File: config.mk
export PLATFORM = ihp-sg13g2
export DESIGN_NAME = lagarto_plic_target_controller
export DESIGN_NICKNAME = d
export VERILOG_FILES = /design/src/rtl/lagarto_plic_target_controller.sv
export SDC_FILE = /design/constraint.sdc
export NUM_CORES = 1
export LEC_CHECK = 0
export BUFFER_PORTS_ARGS = -buffer_cell sg13g2_buf_1
export CORE_UTILIZATION = 48
export CTS_BUF_LIST = sg13g2_buf_8 sg13g2_buf_16
export DETAILED_ROUTE_END_ITERATION = 16
export HOLD_SLACK_MARGIN = 0.08
export PLACE_DENSITY = 0.81
export SLEW_MARGIN = 15
export SYNTH_ARGS = -nofsm -noshare
export SYNTH_HDL_FRONTEND = slang
export SYNTH_SLANG_ARGS = --single-unit
File: constraint.sdc
create_clock -name clk_i -period 2.9 [get_ports clk_i]
set_input_delay 0.87 -clock clk_i [delete_from_list [all_inputs] [get_ports clk_i]]
set_output_delay 0.87 -clock clk_i [all_outputs]
set_load 0.005 [all_outputs]
File: src/rtl/lagarto_plic_target_controller.sv
// -----------------------------------------------------------------------------
// lagarto_plic_target_controller
//
// Per-target (per-hart context) PLIC controller. It watches the winner at the
// end of the priority multiplexer chain. When that winner beats the target
// threshold, it raises the external interrupt notification. It then runs the
// claim/complete handshake with the hart.
//
// Ports
//   clk_i                    clock, rising edge
//   rst_i                    asynchronous active-high reset
//   maximum_priority_i       winning priority from the mux chain
//   maximum_id_i             winning source ID from the mux chain (0 = none)
//   priority_threshold_i     target threshold; the winner must be strictly above
//   interrupt_claim_i        one-cycle claim strobe from the hart
//   interrupt_complete_i     one-cycle completion strobe from the hart
//   complete_id_i            ID being completed, sampled with the strobe
//   interrupt_notification_o external interrupt pending (EIP) to the hart
//   interrupt_id_o           claim response ID, zero-extended to MXLEN
//   claim_pulse_o            one-hot pulse clearing the claimed pending bit
//   complete_pulse_o         one-hot pulse releasing the completed gateway
//   claim_busy_o             high while a claimed interrupt is outstanding
//   state_o                  FSM state for observation (0 IDLE, 1 PENDING,
//                            2 CLAIMED)
//
// Strobe semantics: claim and complete are single-cycle strobes. They are
// acted on in the cycle they are high, and there is no back-pressure. Every
// response (ID, pulses, notification, busy) is registered and appears in the
// cycle after the strobe. claim_pulse_o and complete_pulse_o are each zero or
// one-hot. They are never nonzero in the same cycle, because a claim is only
// honoured in PENDING and a completion is only honoured in CLAIMED.
// -----------------------------------------------------------------------------
module lagarto_plic_target_controller #(
  parameter int NUMBER_OF_INTERRUPT_SOURCES = 32,
  parameter int PRIORITY_WIDTH              = 3,
  parameter int ID_WIDTH                    = 6,
  parameter int MXLEN                       = 64
) (
  input  logic                                   clk_i,
  input  logic                                   rst_i,
  input  logic [PRIORITY_WIDTH-1:0]              maximum_priority_i,
  input  logic [ID_WIDTH-1:0]                    maximum_id_i,
  input  logic [PRIORITY_WIDTH-1:0]              priority_threshold_i,
  input  logic                                   interrupt_claim_i,
  input  logic                                   interrupt_complete_i,
  input  logic [ID_WIDTH-1:0]                    complete_id_i,
  output logic                                   interrupt_notification_o,
  output logic [MXLEN-1:0]                       interrupt_id_o,
  output logic [NUMBER_OF_INTERRUPT_SOURCES-1:0] claim_pulse_o,
  output logic [NUMBER_OF_INTERRUPT_SOURCES-1:0] complete_pulse_o,
  output logic                                   claim_busy_o,
  output logic [1:0]                             state_o
);

  localparam int N = NUMBER_OF_INTERRUPT_SOURCES;

  typedef enum logic [1:0] {
    ST_IDLE    = 2'd0,
    ST_PENDING = 2'd1,
    ST_CLAIMED = 2'd2
  } state_t;

  state_t              state_q;
  logic                notif_q;
  logic [ID_WIDTH-1:0] resp_id_q;    // value returned to the hart on a claim
  logic [ID_WIDTH-1:0] claimed_id_q; // outstanding claim, compared on complete
  logic [N-1:0]        claim_pulse_q;
  logic [N-1:0]        complete_pulse_q;
  logic                busy_q;

  logic                cand_valid;
  logic                complete_hit;
  logic [N-1:0]        claim_onehot;
  logic [N-1:0]        complete_onehot;

  // Source IDs are 1-based, so ID k maps to bit k-1. ID 0 and out-of-range IDs
  // give an all-zero vector.
  function automatic logic [N-1:0] id_to_onehot(input logic [ID_WIDTH-1:0] id);
    logic [N-1:0] oh;
    oh = '0;
    for (int i = 0; i < N; i++) begin
      oh[i] = (id == ID_WIDTH'(i + 1));
    end
    return oh;
  endfunction

  // Strict compare: a winner equal to the threshold does not interrupt. With an
  // unsigned compare, priority 0 can never qualify.
  assign cand_valid = (maximum_priority_i > priority_threshold_i) &&
                      (maximum_id_i != '0) &&
                      (maximum_id_i <= ID_WIDTH'(N));

  assign complete_hit    = interrupt_complete_i && (complete_id_i == claimed_id_q);
  assign claim_onehot    = id_to_onehot(maximum_id_i);
  assign complete_onehot = id_to_onehot(claimed_id_q);

  always_ff @(posedge clk_i or posedge rst_i) begin
    if (rst_i) begin
      state_q          <= ST_IDLE;
      notif_q          <= 1'b0;
      resp_id_q        <= '0;
      claimed_id_q     <= '0;
      claim_pulse_q    <= '0;
      complete_pulse_q <= '0;
      busy_q           <= 1'b0;
    end else begin
      // Pulses last exactly one cycle unless re-armed below.
      claim_pulse_q    <= '0;
      complete_pulse_q <= '0;

      case (state_q)
        ST_IDLE: begin
          if (interrupt_claim_i) begin
            resp_id_q <= '0;
          end
          if (cand_valid) begin
            state_q <= ST_PENDING;
            notif_q <= 1'b1;
          end else begin
            notif_q <= 1'b0;
          end
        end

        ST_PENDING: begin
          if (interrupt_claim_i && cand_valid) begin
            // The claim takes the winner as it stands in the claim cycle.
            resp_id_q     <= maximum_id_i;
            claimed_id_q  <= maximum_id_i;
            claim_pulse_q <= claim_onehot;
            state_q       <= ST_CLAIMED;
            notif_q       <= 1'b0;
            busy_q        <= 1'b1;
          end else if (!cand_valid) begin
            // The winner has dropped away. A claim in this cycle is spurious.
            if (interrupt_claim_i) begin
              resp_id_q <= '0;
            end
            state_q <= ST_IDLE;
            notif_q <= 1'b0;
          end
        end

        ST_CLAIMED: begin
          // Only one claim may be outstanding, so any claim here reads 0.
          if (interrupt_claim_i) begin
            resp_id_q <= '0;
          end
          if (complete_hit) begin
            complete_pulse_q <= complete_onehot;
            claimed_id_q     <= '0;
            state_q          <= ST_IDLE;
            busy_q           <= 1'b0;
            notif_q          <= 1'b0;
          end
        end

        default: begin
          state_q <= ST_IDLE;
          notif_q <= 1'b0;
          busy_q  <= 1'b0;
        end
      endcase
    end
  end

  assign interrupt_notification_o = notif_q;
  assign interrupt_id_o           = MXLEN'(resp_id_q);
  assign claim_pulse_o            = claim_pulse_q;
  assign complete_pulse_o         = complete_pulse_q;
  assign claim_busy_o             = busy_q;
  assign state_o                  = state_q;

endmodule

==> results of run 1 <==
metrics by stage:
stage	hold slack [ns]	power, W	util
3_3_place_gp	0.290	0.00175	0.550
3_5_place_dp	0.292	0.00176	0.550
5_1_grt	0.316	0.00299	0.612
2_1_floorplan	0.285	0.00172	-
6_report	0.300	0.00291	0.612
4_1_cts	0.302	0.00292	0.612
how the worst min path moves through the flow:
stage            startpoint      endpoint  depth (start not counted)
3_5_place_dp   resp_id_q[0]  resp_id_q[0]                          2
2_1_floorplan  resp_id_q[0]  resp_id_q[0]                          2
5_1_grt        resp_id_q[1]  resp_id_q[1]                          2
3_3_place_gp   resp_id_q[4]  resp_id_q[4]                          2
6_report       resp_id_q[1]  resp_id_q[1]                          2
4_1_cts        resp_id_q[1]  resp_id_q[1]                          2
cell usage after synthesis (2+ instances only):
library cell | instances | area share
sg13g2_nor2_1 | 26 | 0.031
sg13g2_nor3_1 | 35 | 0.053
sg13g2_buf_2 | 2 | 0.0030
sg13g2_nand3_1 | 15 | 0.023
sg13g2_or2_1 | 2 | 0.0030
sg13g2_buf_4 | 2 | 0.0048
sg13g2_nand2_1 | 23 | 0.028
sg13g2_and2_1 | 3 | 0.0045
sg13g2_o21ai_1 | 14 | 0.021
sg13g2_buf_8 | 2 | 0.0078
sg13g2_inv_1 | 12 | 0.011
sg13g2_nor4_1 | 9 | 0.016
sg13g2_nand2b_1 | 5 | 0.0075
sg13g2_a22oi_1 | 3 | 0.0054
sg13g2_nand4_1 | 3 | 0.0054
sg13g2_a21oi_1 | 2 | 0.0030
sg13g2_xor2_1 | 5 | 0.012
sg13g2_nand3b_1 | 3 | 0.0063
sg13g2_buf_1 | 63 | 0.076
sg13g2_nor2b_1 | 8 | 0.012
sg13g2_dfrbpq_1 | 80 | 0.65
power by group through the flow:
stage	Combinational (W)	Clock [W]	Sequential, W
floorplan	0.000145	0	0.00158
global route	0.000208	0.00121	0.00157
finish	0.000185	0.00115	0.00157
detailed placement	0.000174	0	0.00158
global placement	0.000167	0	0.00158
CTS	0.000180	0.00117	0.00157
critical path, delay by kind of cell:
family	cells	cell delay [ns]
simple gates	4	0.75
buf+inv	2	0.30
compound gates	1	0.28
final cells by class:
type / instances / area (um2) / share of cell area
inverter: 12 / 65.3 / 0.00875
timing repair buffer: 116 / 844 / 0.113
multi-input combinational: 161 / 1470 / 0.197
clock buffer: 17 / 749 / 0.100
sequential: 80 / 3920 / 0.525
tie: 58 / 421 / 0.0564
cell families after synthesis:
logic type	count (synthesis)	share of synthesized area
other	1	0.00121
AND/OR/NAND/NOR	134	0.196
XOR/XNOR	6	0.0145
buffers and inverters	81	0.103
flip-flops	80	0.652
AO/OA/AOI/OAI	21	0.0341
sequential cells by signal, indices dropped and copies added, names as in the netlist:
name                      cells
complete_pulse_o             32
claim_pulse_o                32
claim_busy_o                  1
resp_id_q                     6
claimed_id_q                  6
state_o                       2
interrupt_notification_o      1
cell usage in the layout, fill, tap and decap left out, drive strengths merged:
cell	n
buf	133
and2	3
dfrbpq	80
inv	12
a22oi	3
nand3	15
and3	1
a21o	1
a21oi	2
nand2	23
xor2	5
nand3b	3
nor2	26
a221oi	1
xnor2	1
nor2b	8
or2	2
nand4	3
o21ai	14
nor4	10
tielo	58
nor3	35
nand2b	5
routing by layer:
layer | part of all wire | track usage
Metal2 | 0.52 | 0.219
Metal3 | 0.44 | 0.112
Metal4 | 0.047 | 0
Metal5 | 0 | 0
==> reports/qor.log, run 1 <==
[pwr] peak ir drop on the vdd network 0.00678 V
[pwr] Clk network pwr share 0.396
[logic_synthesis] number of warnings reported in the yosys synthesis log 1
[timing] Slew headroom 0.832
[clocking] Worst-path clk slew 0.03 ns
[placed_design] port buffer count 95
[setup_path] peak per-stage delay on the critical path 0.28 ns
[routing] vias per cell 5.63
[floorplan] # IOs 154
[timing] final setup violation count 0
[timing] Worst Max-Slew Pin Slew 0.421 ns
[pwr] share of total power in combinational logic 0.064
[pwr] switching power 0.000489 W
[clocking] number of hold buffers added after cts 0
[routing] total routed wire length on the Metal2 layer 6340 um
[placed_design] half-perimeter wire length of the detailed placement result 9540 um
[logic_synthesis] share of synthesized area occupied by flip-flops and latches 0.652
[cells_and_area] number of filler cells placed in the layout 570
[setup_path] maximum fanout along the worst path 8
[floorplan] tap cell count 0
[grt] largest net degree at the start of global routing 17
[grt] initial antenna violation count 0
[cells_and_area] antenna diode count 0
[timing] count of endpoints failing hold in the final timing report 0
[grt] final global-route overflow total 0
[setup_path] series of cell instances along the critical path buf_1 > nor2_1 > nand3b_1 > a22oi_1 > nand2_1 > buf_1 > nor4_1
[grt] via count of the first global-routing pass 2,510
[setup_path] Worst Setup Path Type input pin to register
[pwr] leakage dissipation 350 nW
[placed_design] weighted congestion at the end of routability-driven global placement 0.598
[pwr] internal power 0.00242 W
[placed_design] Cells after DPL 427
[setup_path] Required @ worst endpoint 3.04 ns
[placed_design] cell area after placement 6720 um2
[setup_path] internal reg-to-reg setup slack 1.30 ns
[routing] first-pass iteration count of the detailed router 4
[routing] Routed WL per cell 27.7 um
[clocking] clock insertion delay at the later pin of the skew report 0.29 ns
[clocking] Sink Count 80
[setup_path] Setup crit end kind register
[cells_and_area] number of cells in the finished layout apart from fillers 444
[pwr] switching part of the total 0.168
[run_status] violations in the final reports fanout limit
[timing] setup TNS 0 ns
[floorplan] effective utilization at floorplan 0.492
[routing] vias 2,500
[timing] unrepaired setup endpoints after global routing false
[floorplan] die span in y 147 um
[timing] total count of max-transition violations in the final report 0
[setup_path] Arr. time, crit path 2.21 ns
[clocking] cts repair resizes 0
[timing] Layout Skew 0.00536 ns
[floorplan] Die X 147 um
[cells_and_area] post-route design area 7470 um2
[logic_synthesis] most used flip-flop cell after synthesis sg13g2_dfrbpq_1
[timing] crit share post-route 0.713
[placed_design] pre-CTS setup slack 0.622 ns
[setup_path] Crit-path slowest cell sg13g2_a22oi_1
[clocking] total number of H-tree levels 4
[logic_synthesis] Yosys cell types 27
[cells_and_area] synth-to-layout area growth 24.2%
[floorplan] Die Outline Area 21,600 um2
[pwr] power density relative to cell area 389 nW/um2
[routing] remaining antenna violation count after routing 0
[job] number of max-cap violations 0
[clocking] Post CTS Setup Buffer Count 0
[setup_path] Reg2Reg Launch Point claimed_id_q[5]
[cells_and_area] Nets 468
[clocking] root buffer selected by CTS sg13g2_buf_8
[routing] total detailed-routing wirelength 12,300 um
[grt] wire length of the first global-routing pass 18,500 um
[logic_synthesis] cell count after synthesis 323
[setup_path] depth of the most critical reg-to-reg path 6
[setup_path] Setup crit end claim_pulse_o[15]
[routing] Metal3 WL post-DR 5370 um
[routing] number of DRC violations after detailed-routing iteration 0 228
[floorplan] core area 12,200 um2
[run_status] result of the run finished with violations
[grt] total routing resource utilization after global routing 0.0793
[clocking] clock buffer count from CTS 17
[logic_synthesis] syn_area_per_cell 18.6 um2
[routing] DRC Markers 0
[timing] max-fanout violation count 1
[setup_path] destination of the worst register-to-register timing path complete_pulse_o[18]
[floorplan] number of placement rows 29
[setup_path] origin of the worst setup path maximum_id_i[0]
[min_path] type of the tightest min-delay check register to register
[logic_synthesis] post-synthesis cell area 6010 um2
[cells_and_area] proportion of layout cells with a drive suffix above 1 0.0450
[pwr] relative contribution of sequential cells to total power 0.540
[setup_path] critical path launch point type input pin
[routing] total Metal4 wirelength after detailed routing 581 um
[timing] minimum clock period 2.07 ns
[timing] Final Worst Setup Slack 0.832 ns
[logic_synthesis] number of synthesized register bits 80
[setup_path] cell type with the highest occurrence count on the critical path sg13g2_buf_1
[clocking] TritonCTS clock tree built
[timing] maximum clock rate 0.484 GHz
[clocking] maximum buffer depth of the clock tree 2
No activity file was read; power rests on OpenSTA's default activity.
==> run 2, diff against run 1 <==
Clock period 2.9 ns to 2.01 ns, I/O delays scaled along.
==> reports/qor.log, run 2 (same netlist as run 1, synthesis figures left out) <==
[grt] largest net degree at the start of global routing 17
[timing] unrepaired setup endpoints after global routing false
[routing] DRC Markers 0
[pwr] power density relative to cell area 559 nW/um2
[clocking] total number of H-tree levels 4
[timing] crit share post-route 0.809
[setup_path] critical path launch point type input pin
[grt] total routing resource utilization after global routing 0.0797
[clocking] TritonCTS clock tree built
[run_status] result of the run finished with violations
[placed_design] port buffer count 95
[pwr] peak ir drop on the vdd network 0.00642 V
[routing] Routed WL per cell 27.6 um
[setup_path] Worst Setup Path Type input pin to register
[routing] number of DRC violations after detailed-routing iteration 0 178
[routing] remaining antenna violation count after routing 0
[routing] Max Used Layer Metal4
[clocking] Post CTS Setup Buffer Count 0
[floorplan] die span in y 147 um
[grt] wire length of the first global-routing pass 18,700 um
[clocking] Worst-path clk slew 0.03 ns
[clocking] clock buffer count from CTS 17
[timing] Slew headroom 0.884
[timing] Worst Max-Slew Pin Slew 0.292 ns
[clocking] Sink Count 80
[routing] total detailed-routing wirelength 12,400 um
[timing] total count of max-transition violations in the final report 0
[clocking] cts repair resizes 0
[grt] via count of the first global-routing pass 2,558
[cells_and_area] area used by multi-input combinational logic 1470 um2
[timing] final setup violation count 0
[grt] final global-route overflow total 0
[floorplan] core area 12,200 um2
[timing] max-fanout violation count 1
[timing] minimum clock period 1.63 ns
[setup_path] Setup crit end kind register
[cells_and_area] register area 3920 um2
[placed_design] half-perimeter wire length of the detailed placement result 9670 um
[setup_path] maximum fanout along the worst path 8
[routing] total routed wire length on the Metal2 layer 6620 um
[timing] setup TNS 0 ns
[cells_and_area] Nets 474
[job] number of max-cap violations 0
[routing] Metal3 WL post-DR 5480 um
[timing] hold slack 0.297 ns
[cells_and_area] proportion of layout cells with a drive suffix above 1 0.0489
[routing] first-pass iteration count of the detailed router 4
[routing] vias 2,498
[cells_and_area] commonest cells after routing, fill and taps aside sg13g2_buf_1, sg13g2_dfrbpq_1, sg13g2_tielo
[setup_path] Required @ worst endpoint 2.17 ns
[setup_path] Arr. time, crit path 1.79 ns
[pwr] leakage dissipation 343 nW
[floorplan] effective utilization at floorplan 0.492
[cells_and_area] number of filler cells placed in the layout 585
[clocking] number of hold buffers added after cts 0
[min_path] type of the tightest min-delay check register to register
[clocking] clock insertion delay at the later pin of the skew report 0.30 ns
[floorplan] # IOs 154
[floorplan] tap cell count 0
[clocking] maximum buffer depth of the clock tree 2
[cells_and_area] synth-to-layout area growth 25.0%
[timing] maximum clock rate 0.615 GHz
[cells_and_area] most common library cell in the layout ignoring fill and taps sg13g2_buf_1
[cells_and_area] antenna diode count 0
[floorplan] number of placement rows 29
[clocking] root buffer selected by CTS sg13g2_buf_8
[routing] total Metal4 wirelength after detailed routing 326 um
[floorplan] Die X 147 um
[run_status] violations in the final reports fanout limit
[grt] initial antenna violation count 0
[placed_design] weighted congestion at the end of routability-driven global placement 0.600
[routing] vias per cell 5.55
[timing] Layout Skew 0.0179 ns
[timing] count of endpoints failing hold in the final timing report 0
[floorplan] Die Outline Area 21,600 um2
run 2: cell types whose count changed in the layout (fill, tap and decap cells not counted), sizes merged:
cell / change
buf: +6
run 2: per-layer routing:
metal   GRT usage  vias to the layer above
Metal1          -                     1281
Metal2      0.208                     1157
Metal3      0.120                       60
Metal4   0.000858                        0
Metal5          0                        -
run 2: worst paths after layout:
check / from / end / slack, ns / cells after the start
max: maximum_id_i[0] / interrupt_notification_o / 0.38 / 8
min: resp_id_q[1] / resp_id_q[1] / 0.30 / 2
max reg2reg: claimed_id_q[5] / complete_pulse_o[21] / 0.69 / 6
min reg2reg: resp_id_q[1] / resp_id_q[1] / 0.30 / 2
max in group asynchronous: rst_i / complete_pulse_o[7] / 0.93 / 4
min in group asynchronous: rst_i / claim_pulse_o[23] / 0.54 / 2
run 2: critical path, cell delays in order:
cell	delay, ns
sg13g2_buf_1	0.10
sg13g2_nor2_1	0.18
sg13g2_nand3b_1	0.13
sg13g2_a22oi_1	0.22
sg13g2_buf_1	0.21
sg13g2_buf_1	0.13
sg13g2_nand4_1	0.15
sg13g2_o21ai_1	0.07
run 2: cell type report:
| class | instances | area share |
|---|---|---|
| flip-flops and latches | 80 | 0.522 |
| clock buffers | 17 | 0.0997 |
| inverters | 12 | 0.00894 |
| tie cells | 58 | 0.0560 |
| repair buffers | 122 | 0.118 |
| multi-input cells | 161 | 0.195 |
run 2: through the flow:
step / total power [W] / util / setup slack, ns / area (um2) / std cells
after floorplan: 0.00248 / - / 0.467 / 6430 / 380
after global placement: 0.00253 / 0.554 / 0.253 / 6760 / 433
after detailed placement: 0.00254 / 0.554 / 0.160 / 6760 / 433
after CTS: 0.00421 / 0.615 / 0.430 / 7510 / 450
after global routing: 0.00433 / 0.615 / 0.335 / 7510 / 450
final: 0.00420 / 0.615 / 0.385 / 7510 / 450
run 2: power breakdown:
part	internal, W	switching, W
combinational	0.0000848	0.000182
clock	0.00119	0.000478
sequential	0.00222	0.0000518
total	0.00349	0.000712
==> run 3, diff against run 2 <==
Settings changed: ABC_AREA set to 1, CORE_UTILIZATION 48 to 49.
Clock period 2.01 ns to 1.5 ns, I/O delays scaled along.
==> reports/qor.log, run 3 <==
[placed_design] Cells after DPL 476
[setup_path] Required @ worst endpoint 1.66 ns
[pwr] power density relative to cell area 726 nW/um2
[timing] maximum clock rate 0.794 GHz
[floorplan] Die Outline Area 22,100 um2
[clocking] maximum buffer depth of the clock tree 2
[logic_synthesis] most used flip-flop cell after synthesis sg13g2_dfrbpq_1
[cells_and_area] register area 3920 um2
[placed_design] port buffer count 95
[logic_synthesis] number of warnings reported in the yosys synthesis log 1
[setup_path] worst path bufs/invs 2
[timing] setup TNS 0 ns
[clocking] TritonCTS clock tree built
[routing] Routed WL per cell 25.5 um
[routing] DRC Markers 0
[logic_synthesis] post-synthesis cell area 6330 um2
[cells_and_area] number of cells in the finished layout apart from fillers 493
[logic_synthesis] share of synthesized area occupied by flip-flops and latches 0.619
[logic_synthesis] cell count after synthesis 356
[logic_synthesis] largest cells by area after synthesis sg13g2_dfrbpq_1, sg13g2_buf_1, sg13g2_nand2_1
[cells_and_area] post-route design area 7890 um2
[pwr] share of total power in combinational logic 0.076
[timing] max-fanout violation count 1
[min_path] type of the tightest min-delay check register to register
[timing] Slew headroom 0.851
[pwr] peak ir drop on the vdd network 0.00680 V
[floorplan] tap cell count 0
[grt] final global-route overflow total 0
[timing] crit share post-route 0.840
[clocking] Post CTS Setup Buffer Count 0
[setup_path] critical path's top delay family simple AND/OR/NAND/NOR gates
[job] number of max-cap violations 0
[logic_synthesis] number of synthesized register bits 80
[timing] final setup violation count 0
[setup_path] Arr. time, crit path 1.42 ns
[clocking] Sink Count 80
[routing] vias per cell 5.08
[setup_path] Setup crit end kind register
[clocking] clock buffer count from CTS 17
[setup_path] maximum fanout along the worst path 8
[cells_and_area] proportion of layout cells with a drive suffix above 1 0.105
[routing] remaining antenna violation count after routing 0
[logic_synthesis] Yosys cell types 23
[setup_path] Crit-path slowest cell sg13g2_dfrbpq_1
[clocking] number of hold buffers added after cts 0
[routing] first-pass iteration count of the detailed router 4
[grt] largest net degree at the start of global routing 17
[floorplan] core area 12,400 um2
[pwr] switching part of the total 0.176
[grt] via count of the first global-routing pass 2,667
[cells_and_area] number of filler cells placed in the layout 595
[timing] total count of max-transition violations in the final report 0
[cells_and_area] most common library cell in the layout ignoring fill and taps sg13g2_buf_1
[logic_synthesis] post-synth top area share 0.619
[pwr] final total power 0.00573 W
[logic_synthesis] largest area contributor in the netlist sg13g2_dfrbpq_1
[cells_and_area] Nets 517
[placed_design] weighted congestion at the end of routability-driven global placement 0.593
[run_status] violations in the final reports fanout limit
[routing] total detailed-routing wirelength 12,600 um
[floorplan] Die X 149 um
[pwr] leakage dissipation 334 nW
[pwr] Clk network pwr share 0.389
[clocking] total number of H-tree levels 4
[clocking] cts repair resizes 0
[run_status] result of the run finished with violations
[timing] count of endpoints failing hold in the final timing report 0
[pwr] switching power 0.00101 W
[pwr] relative contribution of sequential cells to total power 0.535
[floorplan] # IOs 154
[timing] Worst Max-Slew Pin Slew 0.374 ns
[clocking] Worst-path clk slew 0.03 ns
[clocking] root buffer selected by CTS sg13g2_buf_8
[floorplan] number of placement rows 29
[logic_synthesis] most instantiated cells after synthesis sg13g2_dfrbpq_1, sg13g2_buf_1, sg13g2_nand2_1, sg13g2_nor2_1, sg13g2_nand3_1
[logic_synthesis] most repeated cell in the gate-level netlist after synthesis sg13g2_dfrbpq_1
[pwr] internal power 0.00472 W
[routing] vias 2,506
[cells_and_area] synth-to-layout area growth 24.6%
[cells_and_area] area used by multi-input combinational logic 1660 um2
[setup_path] peak per-stage delay on the critical path 0.28 ns
[setup_path] Worst Setup Path Type register to register
[placed_design] half-perimeter wire length of the detailed placement result 10,000 um
[setup_path] cell type with the highest occurrence count on the critical path sg13g2_nand2_1
[timing] Layout Skew 0.00899 ns
[logic_synthesis] syn_area_per_cell 17.8 um2
[timing] minimum clock period 1.26 ns
[routing] number of DRC violations after detailed-routing iteration 0 189
[setup_path] series of cell instances along the critical path inv_2 > nand2_1 > nand2_1 > nor3_2 > nand3_1 > nand3b_1 > buf_1 > nor2_1
[setup_path] critical path launch point type register
[floorplan] effective utilization at floorplan 0.510
[clocking] clock insertion delay at the later pin of the skew report 0.29 ns
[cells_and_area] commonest cells after routing, fill and taps aside sg13g2_buf_1, sg13g2_dfrbpq_1, sg13g2_tielo
[grt] wire length of the first global-routing pass 19,000 um
[timing] unrepaired setup endpoints after global routing false
[cells_and_area] antenna diode count 0
[grt] initial antenna violation count 0
[grt] total routing resource utilization after global routing 0.0790
[placed_design] cell area after placement 7150 um2
[floorplan] die span in y 149 um
[run 3: cell type report]
cell class / instances / share of cell area
tie: 58 / 0.0533
multi-input combinational: 184 / 0.210
timing repair buffer: 139 / 0.134
sequential: 80 / 0.496
clock buffer: 17 / 0.0949
inverter: 15 / 0.0110
[run 3: final timing paths]
kind                                          start                  endpoint  slack, ns  depth (start not counted)
max in group asynchronous                     rst_i         claim_pulse_o[21]       0.67                          4
min in group asynchronous                     rst_i          claim_pulse_o[9]       0.46                          2
setup reg to reg                    claimed_id_q[0]      complete_pulse_o[25]       0.24                          8
hold reg to reg            interrupt_notification_o  interrupt_notification_o       0.29                          2
hold / removal             interrupt_notification_o  interrupt_notification_o       0.29                          2
setup / recovery                    claimed_id_q[0]      complete_pulse_o[25]       0.24                          8
[run 3: cell families after synthesis]
group,synth area share
AOI/OAI and AO/OA,0.00430
xor gates and xnor gates,0.00917
buffers and inverters,0.118
DFF,0.619
other,0.00115
and+or+nand+nor,0.249
[run 3: worst register-to-register path, delay by kind of cell (launching register included)]
kind	cells	stage delay (ns)
buf+inv	2	0.25
simple gates	6	0.63
flops	1	0.28
[run 3: power groups by stage]
| stage | clock, W | sequential [W] | combinational, W |
|---|---|---|---|
| 2_1_floorplan | 0 | 0.00306 | 0.000374 |
| 5_1_grt | 0.00234 | 0.00307 | 0.000491 |
| 3_3_place_gp | 0 | 0.00309 | 0.000409 |
| 3_5_place_dp | 0 | 0.00309 | 0.000421 |
| 4_1_cts | 0.00226 | 0.00306 | 0.000425 |
| 6_report | 0.00223 | 0.00306 | 0.000434 |
[run 3: layer usage]
metal   vias to the layer above  track usage  wire [um]
Metal2                     1105        0.206       7050
Metal5                        -            0          0
Metal3                       31        0.120       5350
Metal1                     1370            -          -
Metal4                        0            0        186
[run 3: per-stage QoR]
step | utilization | setup WS, ns | hold slack, ns
floorplan | - | 0.146 | 0.273
global placement | 0.575 | 0.0631 | 0.284
detailed placement | 0.575 | 0.0234 | 0.282
CTS | 0.636 | 0.238 | 0.294
global route | 0.636 | 0.121 | 0.306
finish | 0.636 | 0.240 | 0.290
